This run uses the IHP SG13G2 PDK with a modified .lib file. The gates' delay, capacitance and power values were changed, so the results differ from those of the original IHP SG13G2. The other PDK files (.lef, .gds, wire RC) are unchanged.

`config.mk`:
```
export PLATFORM = ihp-sg13g2
export DESIGN_NAME = handshake_arbiter
export DESIGN_NICKNAME = d
export VERILOG_FILES = /design/src/rtl/handshake_arbiter.sv
export SDC_FILE = /design/constraint.sdc
export NUM_CORES = 1
export LEC_CHECK = 0
export CAP_MARGIN = 40
export CORE_MARGIN = 30
export CORE_UTILIZATION = 40
export CTS_CLUSTER_DIAMETER = 40
export CTS_CLUSTER_SIZE = 5
export DETAILED_ROUTE_END_ITERATION = 7
export DONT_BUFFER_PORTS = 1
export GPL_ROUTABILITY_DRIVEN = 0
export LIB_FILES = /design/modified/sg13g2_stdcell_typ_1p20V_25C.lib
export PLACE_DENSITY = 0.68
export SLEW_MARGIN = 25
export SYNTH_ARGS = -nofsm -noshare
export SYNTH_HDL_FRONTEND = slang
export SYNTH_SLANG_ARGS = --single-unit
```
`constraint.sdc`:
```
create_clock -name clock -period 0.9 [get_ports clock]
set_input_delay 0.18 -clock clock [delete_from_list [all_inputs] [get_ports clock]]
set_output_delay 0.18 -clock clock [all_outputs]
set_load 0.01 [all_outputs]
```
`src/rtl/handshake_arbiter.sv`:
```
// N-channel valid/ready arbiter merging producer streams onto one registered,
// channel-tagged consumer stream; round-robin or fixed priority, optional packet lock.
module handshake_arbiter #(
   parameter int unsigned VALUE_BITS  = 8,
   parameter int unsigned CHANNELS    = 4,
   parameter int unsigned ROUND_ROBIN = 1,
   parameter int unsigned LOCK_PACKET = 0,
   localparam int unsigned CB = ($clog2(CHANNELS) > 1) ? $clog2(CHANNELS) : 1
) (
   input  logic                           clock,
   input  logic                           reset,
   input  logic [CHANNELS*VALUE_BITS-1:0] i_value,
   input  logic [CHANNELS-1:0]            i_last,
   input  logic [CHANNELS-1:0]            i_valid,
   output logic [CHANNELS-1:0]            o_ready,
   output logic [VALUE_BITS-1:0]          o_value,
   output logic                           o_last,
   output logic [CB-1:0]                  o_channel,
   output logic                           o_valid,
   input  logic                           i_ready
);

   localparam int unsigned CW = CB + 1;

   typedef enum logic {
      IDLE   = 1'b0,
      LOCKED = 1'b1
   } lock_state_t;

   lock_state_t            state;
   lock_state_t            state_next;
   logic [CB-1:0]          lock_ch;
   logic [CB-1:0]          lock_ch_next;
   logic [CB-1:0]          ptr;
   logic [CB-1:0]          ptr_next;
   logic [CB-1:0]          ptr_inc;
   logic                   found;
   logic [CB-1:0]          gidx;
   logic [CW-1:0]          cand;
   logic                   load_en;
   logic                   accept;
   logic [VALUE_BITS-1:0]  sel_value;
   logic                   sel_last;

   // Grant search: locked channel only, else rotating or lowest-index priority
   always_comb begin
      found = 1'b0;
      gidx  = '0;
      cand  = '0;
      if (state == LOCKED) begin
         found = i_valid[lock_ch];
         gidx  = lock_ch;
      end else if (ROUND_ROBIN != 0) begin
         for (int j = 0; j < CHANNELS; j++) begin
            cand = {1'b0, ptr} + CW'(j);
            if (cand >= CW'(CHANNELS)) begin
               cand = cand - CW'(CHANNELS);
            end
            if (!found && i_valid[cand[CB-1:0]]) begin
               found = 1'b1;
               gidx  = cand[CB-1:0];
            end
         end
      end else begin
         for (int j = 0; j < CHANNELS; j++) begin
            if (!found && i_valid[j]) begin
               found = 1'b1;
               gidx  = CB'(j);
            end
         end
      end
   end

   assign load_en = !o_valid | i_ready;
   assign accept  = found & load_en & !reset;
   assign o_ready = accept ? (CHANNELS'(1) << gidx) : '0;
   assign ptr_inc = (gidx == CB'(CHANNELS - 1)) ? '0 : gidx + CB'(1);

   // Payload mux for the granted channel
   always_comb begin
      sel_value = '0;
      sel_last  = 1'b0;
      for (int j = 0; j < CHANNELS; j++) begin
         if (gidx == CB'(j)) begin
            sel_value = i_value[j*VALUE_BITS +: VALUE_BITS];
            sel_last  = i_last[j];
         end
      end
   end

   always_ff @(posedge clock) begin
      if (reset) begin
         state   <= IDLE;
         lock_ch <= '0;
         ptr     <= '0;
      end else begin
         state   <= state_next;
         lock_ch <= lock_ch_next;
         ptr     <= ptr_next;
      end
   end

   // Lock FSM and pointer advance; in lock mode the pointer moves only on packet end
   always_comb begin
      state_next   = state;
      lock_ch_next = lock_ch;
      ptr_next     = ptr;
      if (accept) begin
         if (LOCK_PACKET != 0) begin
            case (state)
               IDLE: begin
                  if (!sel_last) begin
                     state_next   = LOCKED;
                     lock_ch_next = gidx;
                  end
               end
               LOCKED: begin
                  if (sel_last) begin
                     state_next = IDLE;
                  end
               end
            endcase
            if (sel_last && (ROUND_ROBIN != 0)) begin
               ptr_next = ptr_inc;
            end
         end else if (ROUND_ROBIN != 0) begin
            ptr_next = ptr_inc;
         end
      end
   end

   // One-entry output register: load wins over drain, holds data when drained
   always_ff @(posedge clock) begin
      if (reset) begin
         o_valid   <= 1'b0;
         o_value   <= '0;
         o_last    <= 1'b0;
         o_channel <= '0;
      end else if (accept) begin
         o_valid   <= 1'b1;
         o_value   <= sel_value;
         o_last    <= sel_last;
         o_channel <= gidx;
      end else if (i_ready) begin
         o_valid   <= 1'b0;
      end
   end

endmodule

```
`ihp-sg13g2_excerpts/config.mk`:
```
# From ihp-sg13g2/config.mk (excerpt)
# The design's config.mk overrides what is set with ?=.
export DONT_USE_CELLS += \
sg13g2_lgcp_1 \
sg13g2_sighold \
sg13g2_slgcp_1 \
sg13g2_dfrbp_2
export IO_PLACER_V ?= Metal2
export IO_PLACER_H ?= Metal3
export CORE_MARGIN ?= 17.5
export PLACE_DENSITY ?= 0.65
export MIN_ROUTING_LAYER    ?= Metal2
export MAX_ROUTING_LAYER    ?= Metal5
```
`ihp-sg13g2_excerpts/tech.lef`:
```
# From ihp-sg13g2/lef/sg13g2_tech.lef (excerpt)
LAYER Metal2
  TYPE ROUTING ;
  DIRECTION VERTICAL ;
  PITCH 0.48 ;
  WIDTH 0.20 ;
END Metal2
LAYER Metal3
  TYPE ROUTING ;
  DIRECTION HORIZONTAL ;
  PITCH 0.42 ;
  WIDTH 0.20 ;
END Metal3
LAYER Metal4
  TYPE ROUTING ;
  DIRECTION VERTICAL ;
  PITCH 0.48 ;
  WIDTH 0.20 ;
END Metal4
LAYER Metal5
  TYPE ROUTING ;
  DIRECTION HORIZONTAL ;
  PITCH 0.42 ;
  WIDTH 0.20 ;
END Metal5
# From ihp-sg13g2/lef/sg13g2_stdcell.lef (excerpt)
SITE CoreSite
  CLASS CORE ;
  SIZE 0.48 BY 3.78 ;
END CoreSite
```
`ihp-sg13g2_excerpts/setRC.tcl`:
```
# From ihp-sg13g2/setRC.tcl (excerpt)
# kohm/um and pF/um, for estimates until the routed wires are extracted.
set_layer_rc -layer Metal2 -resistance 2.53519E-03 -capacitance 1.69121E-04
set_layer_rc -layer Metal3 -resistance 1.54329E-03 -capacitance 1.82832E-04
set_layer_rc -layer Metal4 -resistance 6.31424E-04 -capacitance 1.66454E-04
set_layer_rc -layer Metal5 -resistance 6.84051E-04 -capacitance 8.57431E-05
set_wire_rc -signal -resistance 2.07259E-03 -capacitance 1.73072E-04
set_wire_rc -clock -resistance 2.48603E-03 -capacitance 1.44812E-04
```
`ihp-sg13g2_excerpts/modified/cells.lib`:
```
/* modified .lib: these are not the original PDK's values */
/* Excerpt of the modified library that the flow read. Cells: for some kinds of gate, the type with
   the most total area after synthesis (run 1). Some cells of the worst setup path after layout (run
   1) are included. Some of that path's arcs have their delay table, with only the index points near
   the path's slews and loads. The other tables are samples, cut to their first index points. Other
   cells, attributes and tables are omitted. */
/* /design/modified/sg13g2_stdcell_typ_1p20V_25C.lib (modified) */
library (sg13g2_stdcell_typ_1p20V_25C) {
  delay_model : table_lookup;
  capacitive_load_unit (1,pf);
  leakage_power_unit : "1pW";
  time_unit : "1ns";
  voltage_unit : "1V";
  nom_voltage : 1.2;
  power_lut_template (POWER_7x7ds1) {
    variable_1 : input_transition_time;
    variable_2 : total_output_net_capacitance;
  }
  lu_table_template (TIMING_DELAY_7x7ds1) {
    variable_1 : input_net_transition;
    variable_2 : total_output_net_capacitance;
  }
  power_lut_template (passive_POWER_7x1ds1) {
    variable_1 : input_transition_time;
  }
  cell (sg13g2_a21oi_1) {
    area : 9.072;
    cell_leakage_power : 97.3055;
    pin (Y) {
      direction : "output";
      function : "!((A1*A2)+B1)";
      timing () {
        related_pin : "A1";
        timing_sense : negative_unate;
        timing_type : combinational;
        cell_rise (TIMING_DELAY_7x7ds1) {
          index_1 ("0.0186, 0.0966");
          index_2 ("0.001, 0.0234, 0.039");
          values ( \
            "0.0318989, 0.121518, 0.18274", \
            "0.0494005, 0.14359, 0.205101" \
          );
        }
      }
    }
    pin (A1) {
      direction : "input";
      capacitance : 0.002381;
    }
    pin (A2) {
      direction : "input";
      capacitance : 0.0024091;
    }
    pin (B1) {
      direction : "input";
      capacitance : 0.00227385;
    }
  }
  cell (sg13g2_and2_1) {
    area : 9.072;
    cell_leakage_power : 93.5748;
    pin (X) {
      direction : "output";
      function : "(A*B)";
      timing () {
        related_pin : "A";
        timing_sense : positive_unate;
        timing_type : combinational;
        cell_rise (TIMING_DELAY_7x7ds1) {
          index_1 ("0.0186, 0.0966, 0.174");
          index_2 ("0.001, 0.0234");
          values ( \
            "0.0404415, 0.0824", \
            "0.0600772, 0.102629", \
            "0.0729627, 0.116019" \
          );
        }
      }
    }
    pin (A) {
      direction : "input";
      capacitance : 0.00223745;
    }
    pin (B) {
      direction : "input";
      capacitance : 0.00223179;
    }
  }
  cell (sg13g2_buf_2) {
    area : 9.072;
    cell_leakage_power : 132.528;
    pin (X) {
      direction : "output";
      function : "A";
    }
    pin (A) {
      direction : "input";
      capacitance : 0.00214779;
    }
  }
  cell (sg13g2_buf_8) {
    area : 23.5872;
    pin (X) {
      direction : "output";
      function : "A";
      timing () {
        related_pin : "A";
        timing_sense : positive_unate;
        timing_type : combinational;
        cell_rise (TIMING_DELAY_7x7ds1) {
          index_1 ("0.0186, 0.0966, 0.174");
          index_2 ("0.001, 0.1872");
          values ( \
            "0.0363158, 0.0836622", \
            "0.060891, 0.109002", \
            "0.0768794, 0.126266" \
          );
        }
      }
    }
    pin (A) {
      direction : "input";
      capacitance : 0.00702394;
    }
  }
  cell (sg13g2_dfrbpq_1) {
    area : 48.9888;
    cell_leakage_power : 597.304;
    pin (Q) {
      direction : "output";
      function : "IQ";
    }
    pin (CLK) {
      direction : "input";
      capacitance : 0.00218805;
      internal_power () {
        rise_power (passive_POWER_7x1ds1) {
          index_1 ("0.0186, 0.0966, 0.174");
          values ( \
            "0.00574434, 0.00554346, 0.00555719" \
          );
        }
      }
    }
    pin (D) {
      direction : "input";
      capacitance : 0.0011215;
    }
    pin (RESET_B) {
      direction : "input";
      capacitance : 0.00401846;
    }
    ff (IQ,IQN) {
      clear : "RESET_B'";
      clocked_on : "CLK";
      next_state : "D";
    }
  }
  cell (sg13g2_dfrbpq_2) {
    area : 50.8032;
    pin (Q) {
      direction : "output";
      function : "IQ";
      timing () {
        related_pin : "CLK";
        timing_sense : non_unate;
        timing_type : rising_edge;
        cell_rise (TIMING_DELAY_7x7ds1) {
          index_1 ("0.0186, 0.0966");
          index_2 ("0.001, 0.0468, 0.078");
          values ( \
            "0.162455, 0.232068, 0.27432", \
            "0.198877, 0.268481, 0.310702" \
          );
        }
      }
    }
    pin (CLK) {
      direction : "input";
      capacitance : 0.00219546;
    }
    pin (D) {
      direction : "input";
      capacitance : 0.00112439;
    }
    pin (RESET_B) {
      direction : "input";
      capacitance : 0.00405327;
    }
    ff (IQ,IQN) {
      clear : "RESET_B'";
      clocked_on : "CLK";
      next_state : "D";
    }
  }
  cell (sg13g2_inv_1) {
    area : 5.4432;
    cell_leakage_power : 78.754;
    pin (Y) {
      direction : "output";
      function : "!(A)";
      timing () {
        related_pin : "A";
        timing_sense : negative_unate;
        timing_type : combinational;
        cell_rise (TIMING_DELAY_7x7ds1) {
          index_1 ("0.0186, 0.0966");
          index_2 ("0.001, 0.0234");
          values ( \
            "0.0156292, 0.0645216", \
            "0.0302734, 0.096808" \
          );
        }
      }
    }
    pin (A) {
      direction : "input";
      capacitance : 0.00240866;
    }
  }
  cell (sg13g2_mux4_1) {
    area : 38.1024;
    cell_leakage_power : 544.021;
    pin (X) {
      direction : "output";
      function : "(A0*(!S0*!S1))+(A1*(S0*!S1))+(A2*(!S0*S1))+(A3*(S0*S1))";
      timing () {
        related_pin : "A0";
        timing_sense : positive_unate;
        timing_type : combinational;
        cell_rise (TIMING_DELAY_7x7ds1) {
          index_1 ("0.0186, 0.0966");
          index_2 ("0.001, 0.0234");
          values ( \
            "0.131993, 0.208488", \
            "0.163628, 0.240252" \
          );
        }
      }
      internal_power () {
        related_pin : "S1";
        rise_power (POWER_7x7ds1) {
          index_1 ("0.0186, 0.0966, 0.174");
          index_2 ("0.001, 0.0234, 0.039");
          values ( \
            "0.00475934, 0.00495083, 0.00498008", \
            "0.00494712, 0.00517905, 0.00519428", \
            "0.00512116, 0.00529659, 0.00534267" \
          );
        }
      }
    }
    pin (A0) {
      direction : "input";
      capacitance : 0.00272675;
    }
    pin (A1) {
      direction : "input";
      capacitance : 0.00270455;
    }
    pin (A2) {
      direction : "input";
      capacitance : 0.00272543;
    }
    pin (A3) {
      direction : "input";
      capacitance : 0.00278595;
    }
    pin (S0) {
      direction : "input";
      capacitance : 0.0080838;
    }
    pin (S1) {
      direction : "input";
      capacitance : 0.00491769;
    }
  }
  cell (sg13g2_nand2_1) {
    area : 7.2576;
    cell_leakage_power : 60.9342;
    pin (Y) {
      direction : "output";
      function : "!(A*B)";
    }
    pin (A) {
      direction : "input";
      capacitance : 0.00256848;
    }
    pin (B) {
      direction : "input";
      capacitance : 0.00265053;
    }
  }
  cell (sg13g2_nand2_2) {
    area : 10.8864;
    pin (Y) {
      direction : "output";
      function : "!(A*B)";
      timing () {
        related_pin : "A";
        timing_sense : negative_unate;
        timing_type : combinational;
        cell_rise (TIMING_DELAY_7x7ds1) {
          index_1 ("0.0186, 0.0966, 0.174");
          index_2 ("0.001, 0.0468");
          values ( \
            "0.0171736, 0.0728222", \
            "0.0327364, 0.108656", \
            "0.040256, 0.136889" \
          );
        }
      }
    }
    pin (A) {
      direction : "input";
      capacitance : 0.00497654;
    }
    pin (B) {
      direction : "input";
      capacitance : 0.00508469;
    }
  }
  cell (sg13g2_nor2b_1) {
    area : 9.072;
    cell_leakage_power : 171.941;
    pin (Y) {
      direction : "output";
      function : "!(A+!B_N)";
      internal_power () {
        related_pin : "B_N";
        rise_power (POWER_7x7ds1) {
          index_1 ("0.0186, 0.0966, 0.174");
          index_2 ("0.001, 0.0234");
          values ( \
            "0.00371096, 0.00385322", \
            "0.00362623, 0.00380831", \
            "0.00359786, 0.00376511" \
          );
        }
      }
    }
    pin (A) {
      direction : "input";
      capacitance : 0.0019295;
    }
    pin (B_N) {
      direction : "input";
      capacitance : 0.00149551;
    }
  }
  cell (sg13g2_nor2b_2) {
    area : 12.7008;
    pin (Y) {
      direction : "output";
      function : "!(A+!B_N)";
      timing () {
        related_pin : "A";
        timing_sense : negative_unate;
        timing_type : combinational;
        cell_fall (TIMING_DELAY_7x7ds1) {
          index_1 ("0.0186, 0.0966, 0.174");
          index_2 ("0.001, 0.0468");
          values ( \
            "0.013836, 0.0525862", \
            "0.0271139, 0.0844643", \
            "0.0341007, 0.108437" \
          );
        }
      }
    }
    pin (A) {
      direction : "input";
      capacitance : 0.00374329;
    }
    pin (B_N) {
      direction : "input";
      capacitance : 0.00176911;
    }
  }
  cell (sg13g2_o21ai_1) {
    area : 9.072;
    cell_leakage_power : 112.71;
    pin (Y) {
      direction : "output";
      function : "!((A1+A2)*B1)";
      timing () {
        related_pin : "A1";
        timing_sense : negative_unate;
        timing_type : combinational;
        cell_rise (TIMING_DELAY_7x7ds1) {
          index_1 ("0.0186, 0.0966, 0.174");
          index_2 ("0.001, 0.0234, 0.039");
          values ( \
            "0.0755309, 0.252699, 0.374012", \
            "0.107744, 0.289316, 0.410949", \
            "0.128689, 0.320654, 0.442733" \
          );
        }
      }
    }
    pin (A1) {
      direction : "input";
      capacitance : 0.00252866;
    }
    pin (A2) {
      direction : "input";
      capacitance : 0.00250545;
    }
    pin (B1) {
      direction : "input";
      capacitance : 0.00240722;
    }
  }
  cell (sg13g2_or4_1) {
    area : 14.5152;
    cell_leakage_power : 85.6352;
    pin (X) {
      direction : "output";
      function : "(A+B+C+D)";
      timing () {
        related_pin : "C";
        timing_sense : positive_unate;
        timing_type : combinational;
        cell_fall (TIMING_DELAY_7x7ds1) {
          index_1 ("0.0186, 0.0966, 0.174");
          index_2 ("0.001, 0.0234");
          values ( \
            "0.146289, 0.222532", \
            "0.168841, 0.245646", \
            "0.187643, 0.265199" \
          );
        }
      }
    }
    pin (A) {
      direction : "input";
      capacitance : 0.00253609;
    }
    pin (B) {
      direction : "input";
      capacitance : 0.00244721;
    }
    pin (C) {
      direction : "input";
      capacitance : 0.0024151;
    }
    pin (D) {
      direction : "input";
      capacitance : 0.00233464;
    }
  }
  cell (sg13g2_tiehi) {
    area : 7.2576;
    cell_leakage_power : 53.4208;
    pin (L_HI) {
      direction : "output";
      function : "1";
    }
  }
}
```
(results with the modified .lib)
# == Use of the excerpt's cells after synthesis (run 1) ==
# synth_cells_by_type
cell,n,total_area_um2
dfrbpq_1,14,685.8
mux4_1,9,342.9
nor2b_1,14,127.0
a21oi_1,4,36.3
buf_2,4,36.3
nand2_1,5,36.3
and2_1,3,27.2
inv_1,5,27.2
buf_8,1,23.6
o21ai_1,2,18.1
or4_1,1,14.5
nor2b_2,1,12.7
nand2_2,1,10.9
tiehi,1,7.3
other types (13),34,420.9
total,99,1827.0

# == Cell delays on the worst setup path of the routed design (run 1) ==
# Loads are pin plus wire capacitance. Wire resistance can move a delay away from a plain table lookup.
# layout_path_start
path_type,register -> output
launch_clk_at_ns,0.1032
# layout_path_arcs
cell,pins,edge_in_out,wire_delay_in_ns,input_transition_ns,load_pF,arc_delay_ns,out_arrival_ns
dfrbpq_2,CLK->Q,rise->rise,0.0000,0.0451,0.0105,0.1893,0.2925
buf_1,A->X,rise->rise,0.0001,0.0346,0.0044,0.0432,0.3359
nor2b_2,A->Y,rise->fall,0.0000,0.0182,0.0070,0.0188,0.3547
or4_1,C->X,fall->fall,0.0001,0.0192,0.0102,0.1776,0.5323
nand2_2,A->Y,fall->rise,0.0001,0.0557,0.0138,0.0427,0.5752
buf_8,A->X,rise->rise,0.0001,0.0360,0.0129,0.0448,0.6201
buf_8,A->X,rise->rise,0.0001,0.0135,0.0102,0.0370,0.6572
nand2_2,B->Y,rise->fall,0.0001,0.0120,0.0108,0.0441,0.7014
buf_1,A->X,fall->fall,0.0001,0.0484,0.0064,0.0512,0.7527
nor2_2,B->Y,fall->rise,0.0001,0.0195,0.0026,0.0250,0.7778
buf_2,A->X,rise->rise,0.0000,0.0199,0.0146,0.0502,0.8280
# layout_path_end
arrival_time_ns,0.8282
t_required_ns,0.7200
slack_ns,-0.1083

(results with the modified .lib)
==> impl_metrics.json, run 1 <==
{
  "netlist.top_cell.by_area": "dfrbpq_1",
  "die_w_um": 127.6,
  "fin_area_mm2": 0.002397,
  "max_stage_delay_ns": 0.19,
  "core_area_mm2": 0.004318,
  "yosys_warnings": 1,
  "fin_crit_ns": 1.008,
  "clock_latency_ns": 0.10,
  "nets": 197,
  "wl_metal3_um": 2539,
  "failed_checks": "negative setup slack",
  "vias": 930,
  "setup_ws_ns": -0.1083,
  "skew_ns": 0.001854,
  "powerDensity_mw_per_mm2": 442.8,
  "synthDominantCellAreaShare_pct": 37.54,
  "irDropWorstVdd_mv": 4.139,
  "drv_fanout": 0,
  "clock_path_buffers": 2,
  "slew_violations": 0,
  "hold_class": "in2reg",
  "endpoint_kind": "output port",
  "synth_flop_cell": "dfrbpq_1",
  "dieArea_mm2": 0.01628,
  "synth_comb_area_leader": "multiplexers",
  "hold_violations": 0,
  "wl_metal4_um": 61,
  "synthXorXnorAreaFrac_pct": 0,
  "drcViolationCount": 0,
  "slew_headroom_pct": 95.45,
  "cap_violations": 0,
  "yosys-top-cells-area": "dfrbpq_1, mux4_1, mux2_1",
  "vias_per_cell": 6.118,
  "synthSimpleGateAreaFrac_pct": 23.04,
  "yosys-top-cells-count": "dfrbpq_1, nor2b_1, mux2_1, mux4_1",
  "rsz0062_at_grt": "true",
  "cts_max_level": 1,
  "netlist_area_mm2": 0.001827,
  "grt.overflow.total": 0,
  "drt-metal2-wl_um": 2737,
  "crit_arrival_ns": 0.83,
  "path_class": "reg2out",
  "grt_pass1_vias": 968,
  "grt_max_degree": 17,
  "dp_cells": 140,
  "io_buffers": 0,
  "gr-usage-all-layers_pct": 4.303,
  "drt-total-wl_um": 5337,
  "setup_viol_count_final": 9,
  "cp_cell_sequence": "buf_1 -> nor2b_2 -> or4_1 -> nand2_2 -> buf_8 -> buf_8 -> nand2_2 -> buf_1 -> nor2_2 -> buf_2",
  "ant_nets": 0,
  "cts_tree": "built",
  "cp_top_family": "simple AND/OR/NAND/NOR gates",
  "num_antenna_cells": 0,
  "grt_first_pass_wirelength_um": 7430,
  "fp-row-count": 17,
  "tns_ns": -0.7517,
  "place_area_mm2": 0.002112,
  "synth_compound_area_share_pct": 5.756,
  "syn2layout_area_growth_pct": 31.18,
  "synth_seq_cells": 14,
  "num_io_pins": 59,
  "cts_hold_buf": 0,
  "critical_path.slowest_cell": "dfrbpq_2",
  "muxShareOfSynthArea_pct": 27.71,
  "clock_sinks": 14,
  "initial_core_util_pct": 42.31,
  "first_iter_violations": 49,
  "fmax_ghz": 0.9918,
  "drive_above_1_share_pct": 23.68,
  "synth.distinct_cells": 27,
  "dr.pass1.iters": 4,
  "syn_avg_cell_area_um2": 18.46,
  "crit_fanout": 4,
  "n_tap_cell": 0,
  "wl_per_cell_um": 35.11,
  "worst_slew_pin_slew_ns": 0.1140,
  "finalCritPeriodShare_pct": 112.0,
  "post_synth_inst_count": 99,
  "cts_buffers": 3,
  "path_buf_inv": 5,
  "stdcell_count": 152,
  "status": "finished with violations",
  "fillCellCount": 238,
  "p_leak_nw": 126.7,
  "dp_hpwl_um": 4526,
  "cp.required_ns": 0.72,
  "dp_slack_ns": -0.06185,
  "startpoint_type": "flip-flop",
  "antenna_found_initial": 0,
  "clk_pin_slew_ns": 0.05,
  "chipHeight_um": 127.6,
  "yosysSeqAreaShare_pct": 37.54,
  "cts_root_buf": "buf_2"
}
## where the power goes
group,switching [mW],internal [mW]
logic,0.162,0.214
registers,0.0493,0.490
clock network,0.106,0.0402
total,0.317,0.745
## state kept, by name, summed over array words and instances (netlist names)
name       flops
o_valid        1
o_channel      2
ptr            2
o_last         1
o_value        8
## cell usage in the layout (no fill, tap or decap), types with 2 or more instances in the layout
master	netlist	final
a21oi_1	4	4
nand2b_1	4	4
buf_1	0	22
buf_2	4	15
a221oi_1	2	2
nand2_1	5	4
nor2_1	4	2
inv_1	5	5
nand2_2	1	2
o21ai_1	2	2
dfrbpq_1	14	12
nor3_1	4	2
tiehi	1	14
dfrbpq_2	0	2
mux2_1	9	9
nor3_2	0	2
and2_1	3	3
a22oi_1	2	2
nor2b_1	14	14
nor2_2	1	3
nor4_2	0	2
mux4_1	9	9
buf_8	1	8
## path summary, 6_finish.rpt
check / start / to / slack [ns] / depth (start not counted)
max: ptr[0]$_SDFFE_PP0P_ / o_ready[1] / -0.11 / 10
min: reset / o_valid$_SDFFE_PP0P_ / 0.12 / 1
max reg2reg: ptr[0]$_SDFFE_PP0P_ / o_value[0]$_SDFFE_PP0P_ / -0.11 / 8
min reg2reg: o_valid$_SDFFE_PP0P_ / o_valid$_SDFFE_PP0P_ / 0.30 / 3
## logic make-up after synthesis
group                  after synthesis
AO/OA/AOI/OAI                       10
multiplexers                        18
buffers and inverters               11
AND/OR/NAND/NOR                     45
other                                1
flip-flops                          14
## through the flow
step	utilization (%)	hold slack [ns]	power, mW
2_1_floorplan	-	0.2628	0.7558
3_3_place_gp	48.91	0.2333	0.8324
3_5_place_dp	48.91	0.2351	0.8445
4_1_cts	54.50	0.1168	1.060
5_1_grt	55.50	0.1107	1.136
6_report	55.50	0.1169	1.061
## per-layer routing
layer   up-vias  share of wire [%]  global-route usage [%]
Metal5        -                  0                       0
Metal3       16                 48                   7.479
Metal4        0                1.1                       0
Metal1      471                  -                       -
Metal2      443                 51                   9.991
## what timing repair did
| item | CTS | global route |
|---|---|---|
| endpoints found under the setup margin | 13 | 14 |
| setup buffers | 9 | 4 |
| pin swaps | 9 | 7 |
| gates resized for setup | 23 | 7 |
## area by class of cell
cell class,instances,area (um2),share of cell area [%]
flip-flops and latches,14,689.5,28.77
clock buffers,3,27.22,1.136
inverters,5,27.22,1.136
multi-input cells,73,1080,45.04
repair buffers,43,471.7,19.68
tie cells,14,101.6,4.239
No activity file was read; power rests on OpenSTA's default activity.
==> run 2, diff against run 1 <==
--- a/config.mk
+++ b/config.mk
@@ -6,15 +6,15 @@
 export NUM_CORES = 1
 export LEC_CHECK = 0
 export CAP_MARGIN = 40
-export CORE_MARGIN = 30
-export CORE_UTILIZATION = 40
+export CORE_AREA = 30 30 93 96
 export CTS_CLUSTER_DIAMETER = 40
 export CTS_CLUSTER_SIZE = 5
 export DETAILED_ROUTE_END_ITERATION = 7
+export DIE_AREA = 0 0 123 126
 export DONT_BUFFER_PORTS = 1
 export GPL_ROUTABILITY_DRIVEN = 0
 export LIB_FILES = /design/modified/sg13g2_stdcell_typ_1p20V_25C.lib
-export PLACE_DENSITY = 0.68
+export PLACE_DENSITY = 0.76
 export SLEW_MARGIN = 25
 export SYNTH_ARGS = -nofsm -noshare
 export SYNTH_HDL_FRONTEND = slang
(results with the modified .lib)
==> run 2 against run 1 <==
Effect of this change:
- the flow still finishes with violations (negative setup slack)
- register-to-register slack improved by 0.02 ns
- global-route usage increased by 0.39 points
- via count increased by 6.9%
- non-clock buffer count unchanged
- clock power about the same
- final cell count unchanged
- sequential share of layout area increased by 0.85 points
- critical endpoint is now o_value[7]$_SDFFE_PP0P_
- largest cell class unchanged
==> impl_metrics.json, run 2 (synthesis gave the netlist of run 1 again) <==
{
  "status": "finished with violations",
  "failed_checks": "negative setup slack",
  "fin_crit_ns": 0.9843,
  "fmax_ghz": 1.016,
  "irDropWorstVdd_mv": 2.850,
  "vias_per_cell": 6.539,
  "drcViolationCount": 0,
  "io_buffers": 0,
  "die_w_um": 123,
  "p_int_mw": 0.7230,
  "cts_buffers": 3,
  "drv_fanout": 0,
  "syn2layout_area_growth_pct": 27.41,
  "skew_ns": 0.003610,
  "fin_area_mm2": 0.002328,
  "startpoint_type": "flip-flop",
  "drt-metal2-wl_um": 3313,
  "final_cell_mix": "buf_1, buf_2, nor2b_1, tiehi, dfrbpq_1",
  "cp.required_ns": 0.89,
  "chipHeight_um": 126,
  "clock_sinks": 14,
  "clk_pin_slew_ns": 0.05,
  "max_stage_delay_ns": 0.20,
  "dp_cells": 136,
  "clock_latency_ns": 0.10,
  "gr-usage-all-layers_pct": 4.697,
  "tns_ns": -0.6700,
  "p_comb_share_pct": 34.4,
  "path_class": "reg2reg",
  "core_area_mm2": 0.004010,
  "setup_viol_count_final": 13,
  "cp_cell_sequence": "buf_1 -> or4_1 -> nand2_2 -> buf_2 -> buf_8 -> mux4_1 -> mux2_1",
  "place_area_mm2": 0.002083,
  "num_io_pins": 59,
  "switching_power_mw": 0.3199,
  "cts_max_level": 1,
  "largest_reg_flops": 8,
  "cp_top_family": "multiplexers",
  "rsz0062_at_grt": "true",
  "fin_util_pct": 58.05,
  "cts_tree": "built",
  "ant_nets": 0,
  "cap_violations": 0,
  "n_tap_cell": 0,
  "endpoint_kind": "flip-flop",
  "critical_path.slowest_cell": "mux4_1",
  "top_regs": "o_value (8), o_channel (2), ptr (2)",
  "stdcell_count": 152,
  "vias": 994,
  "num_antenna_cells": 0,
  "grt_first_pass_wirelength_um": 7675,
  "grt_pass1_vias": 934,
  "slew_violations": 0,
  "nets": 197,
  "top_register": "o_value",
  "clock_path_buffers": 2,
  "dr.pass1.iters": 4,
  "wl_per_cell_um": 38.86,
  "grt_max_degree": 17,
  "initial_core_util_pct": 45.57,
  "clock_power_share_pct": 13.9,
  "swShare_pct": 30.67,
  "wl_metal4_um": 372,
  "powerDensity_mw_per_mm2": 448.1,
  "fp-row-count": 17,
  "hold_class": "in2reg",
  "first_iter_violations": 70,
  "dp_slack_ns": -0.08075,
  "mostFrequentLayoutCell": "buf_1",
  "drt-total-wl_um": 5906,
  "p_leak_nw": 111.6,
  "seqPwrFrac_pct": 51.7,
  "crit_fanout": 3,
  "worst_slew_pin_slew_ns": 0.1221,
  "setup_ws_ns": -0.08433,
  "hold_violations": 0,
  "dieArea_mm2": 0.01550,
  "slew_headroom_pct": 95.13,
  "finalCritPeriodShare_pct": 109.4,
  "crit_arrival_ns": 0.98,
  "antenna_found_initial": 0,
  "drive_above_1_share_pct": 23.03,
  "wl_metal3_um": 2220,
  "path_buf_inv": 3,
  "cts_hold_buf": 0,
  "grt.overflow.total": 0,
  "fillCellCount": 218,
  "cts_root_buf": "buf_2",
  "dp_hpwl_um": 4761
}
run 2: cell types whose count changed in the layout (fill, tap and decap cells not counted):
cell,delta
nand2_2,+1
buf_1,+3
a21oi_1,-1
nand2_1,-1
buf_8,-5
a21oi_2,+1
buf_2,+2
run 2: metal layers:
| metal | vias up | part of all wire [%] | global-route usage, % |
|---|---|---|---|
| Metal2 | 464 | 56 | 13.06 |
| Metal4 | 0 | 6.3 | 0.4183 |
| Metal3 | 60 | 38 | 6.258 |
| Metal1 | 470 | - | - |
| Metal5 | - | 0 | 0 |
run 2: power groups by stage:
stage / clock network, mW / logic [mW] / registers (mW)
CTS: 0.151 / 0.325 / 0.544
global route: 0.172 / 0.385 / 0.548
detailed placement: 0 / 0.294 / 0.549
finish: 0.145 / 0.359 / 0.539
global placement: 0 / 0.279 / 0.547
floorplan: 0 / 0.229 / 0.527
run 2: worst register-to-register path: stages (launching register included):
cell	delay (ns)
dfrbpq_2	0.18
buf_1	0.04
or4_1	0.19
nand2_2	0.04
buf_2	0.06
buf_8	0.04
mux4_1	0.20
mux2_1	0.11
run 2: what timing repair did:
action                                  in CTS  in global routing
setup buffers                                7                  8
pin swaps                                    2                  5
endpoints found under the setup margin      13                 14
gates resized for setup                     17                  7
run 2: worst paths after layout:
path	startpoint	cells past startpoint	slack (ns)	endpoint
worst max register to register	ptr[1]$_SDFFE_PP0P_	7	-0.08	o_value[7]$_SDFFE_PP0P_
worst min register to register	o_valid$_SDFFE_PP0P_	3	0.30	o_valid$_SDFFE_PP0P_
worst min-delay path	reset	1	0.12	o_valid$_SDFFE_PP0P_
worst max-delay path	ptr[1]$_SDFFE_PP0P_	7	-0.08	o_value[7]$_SDFFE_PP0P_
run 2: stage by stage:
stage | power, mW | hold slack [ns]
floorplan | 0.7558 | 0.2628
global placement | 0.8262 | 0.2344
detailed placement | 0.8433 | 0.2364
CTS | 1.021 | 0.1204
global route | 1.104 | 0.1094
finish | 1.043 | 0.1171
run 2: cell type report:
type                       instances  area [um2]  share of cell area, %
tie                               14       101.6                  4.365
clock buffer                       3       27.22                  1.169
inverter                           5       27.22                  1.169
sequential                        14       689.5                  29.62
timing repair buffer              43       393.7                  16.91
multi-input combinational         73        1089                  46.77
==> run 3, diff against run 2 <==
--- a/config.mk
+++ b/config.mk
@@ -15,6 +15,7 @@
 export GPL_ROUTABILITY_DRIVEN = 0
 export LIB_FILES = /design/modified/sg13g2_stdcell_typ_1p20V_25C.lib
 export PLACE_DENSITY = 0.76
+export SKIP_LAST_GASP = 1
 export SLEW_MARGIN = 25
 export SYNTH_ARGS = -nofsm -noshare
 export SYNTH_HDL_FRONTEND = slang
(results with the modified .lib)
==> run 3 against run 2 <==
Effect of this change:
- the run still ends with negative setup slack unresolved
- first-iteration DRC count rose by 10%
- power rose by 0.29%
- combinational power about the same
- global-route usage down 0.097 points
- highest routed layer unchanged
==> impl_metrics.json, run 3 (synthesis gave the netlist of run 1 again) <==
{
  "status": "finished with violations",
  "failed_checks": "negative setup slack",
  "chipHeight_um": 126,
  "drt-metal2-wl_um": 3117,
  "rsz0062_at_grt": "true",
  "antenna_found_initial": 0,
  "fin_crit_ns": 0.9843,
  "initial_core_util_pct": 45.57,
  "cts_max_level": 1,
  "fp-row-count": 17,
  "endpoint_kind": "flip-flop",
  "stdcell_count": 153,
  "wl_metal4_um": 417,
  "slew_headroom_pct": 94.63,
  "grt.overflow.total": 0,
  "p_leak_nw": 112.3,
  "clock_path_buffers": 2,
  "irDropWorstVdd_mv": 2.258,
  "hold_violations": 0,
  "hold_class": "in2reg",
  "largest_reg_flops": 8,
  "syn2layout_area_growth_pct": 27.81,
  "dr.pass1.iters": 4,
  "skew_ns": 0.0005260,
  "drive_above_1_share_pct": 22.88,
  "wl_per_cell_um": 37.50,
  "io_buffers": 0,
  "dp_hpwl_um": 4761,
  "die_w_um": 123,
  "path_class": "reg2reg",
  "fin_util_pct": 58.24,
  "setup_viol_count_final": 12,
  "gr-usage-all-layers_pct": 4.600,
  "cts_root_buf": "buf_2",
  "total_power_mw": 1.046,
  "first_iter_violations": 77,
  "hold_slack_ns": 0.1183,
  "drt-total-wl_um": 5738,
  "vias": 1022,
  "top_regs": "o_value (8), o_channel (2), ptr (2)",
  "setup_ws_ns": -0.08426,
  "drv_fanout": 0,
  "grt_max_degree": 17,
  "slew_violations": 0,
  "fin_area_mm2": 0.002335,
  "p_int_mw": 0.7254,
  "cp.required_ns": 0.89,
  "cts_tree": "built",
  "place_area_mm2": 0.002083,
  "mostFrequentLayoutCell": "buf_1",
  "grt_first_pass_wirelength_um": 7502,
  "clock_latency_ns": 0.10,
  "grt_pass1_vias": 921,
  "seqPwrFrac_pct": 51.5,
  "num_antenna_cells": 0,
  "crit_fanout": 4,
  "fmax_ghz": 1.016,
  "swShare_pct": 30.65,
  "core_area_mm2": 0.004010,
  "ant_nets": 0,
  "wl_metal3_um": 2202,
  "cts_buffers": 3,
  "worst_slew_pin_slew_ns": 0.1347,
  "nets": 198,
  "drcViolationCount": 0,
  "dp_cells": 136,
  "vias_per_cell": 6.680,
  "cap_violations": 0,
  "n_tap_cell": 0,
  "crit_arrival_ns": 0.98,
  "clk_pin_slew_ns": 0.05,
  "num_io_pins": 59,
  "clock_power_share_pct": 14.2,
  "finalCritPeriodShare_pct": 109.4,
  "dieArea_mm2": 0.01550,
  "top_register": "o_value",
  "cts_hold_buf": 0,
  "p_comb_share_pct": 34.3,
  "switching_power_mw": 0.3206,
  "powerDensity_mw_per_mm2": 448.0,
  "final_cell_mix": "buf_1, buf_2, nor2b_1, tiehi, dfrbpq_1",
  "clock_sinks": 14,
  "startpoint_type": "flip-flop"
}
run 3: critical path, stage by stage (launching register included):
cell and delay (ns):
dfrbpq_2 0.19, buf_2 0.05, buf_2 0.04, inv_1 0.02, a221oi_1 0.13, nor2_2 0.05
buf_2 0.06, buf_8 0.05, mux4_1 0.18, mux2_1 0.09
run 3: timing repair:
item | in CTS | in global routing
pin swaps | 2 | 6
resized for setup | 15 | 9
gates cloned | 0 | 0
setup endpoints to repair | 13 | 13
setup buffers | 7 | 9
run 3: worst paths after layout:
path                         from                 endpoint  slack (ns)  depth (start not counted)
min                         reset     o_valid$_SDFFE_PP0P_        0.12                          1
max           ptr[0]$_SDFFE_PP0P_  o_value[6]$_SDFFE_PP0P_       -0.08                          9
max reg2reg   ptr[0]$_SDFFE_PP0P_  o_value[6]$_SDFFE_PP0P_       -0.08                          9
min reg2reg  o_valid$_SDFFE_PP0P_     o_valid$_SDFFE_PP0P_        0.30                          3
run 3: per-stage QoR:
step / TNS [ns] / worst slack (ns)
after floorplan: -0.1025 / -0.02561
after CTS: -0.5836 / -0.07634
after global routing: -1.116 / -0.1172
after global placement: -0.1487 / -0.02445
final: -0.6452 / -0.08426
after detailed placement: -0.5325 / -0.08075
run 3: layer usage:
| layer | track usage [%] | vias up | share of wire, % |
|---|---|---|---|
| Metal4 | 0.2988 | 0 | 7.3 |
| Metal5 | 0 | - | 0 |
| Metal3 | 6.168 | 65 | 38 |
| Metal1 | - | 473 | - |
| Metal2 | 12.85 | 484 | 54 |
run 3: power by group through the flow:
stage | Sequential (mW) | Combinational, mW | Clock [mW]
floorplan | 0.527 | 0.229 | 0
global placement | 0.547 | 0.279 | 0
detailed placement | 0.549 | 0.294 | 0
CTS | 0.544 | 0.324 | 0.151
global route | 0.548 | 0.384 | 0.174
finish | 0.539 | 0.359 | 0.149
run 3: layout make-up:
type	instances	area, um2
repair buffers	44	411.9
inverters	5	27.22
multi-input cells	73	1078
fillers	213	1675
tie cells	14	101.6
clock buffers	3	27.22
flip-flops and latches	14	689.5
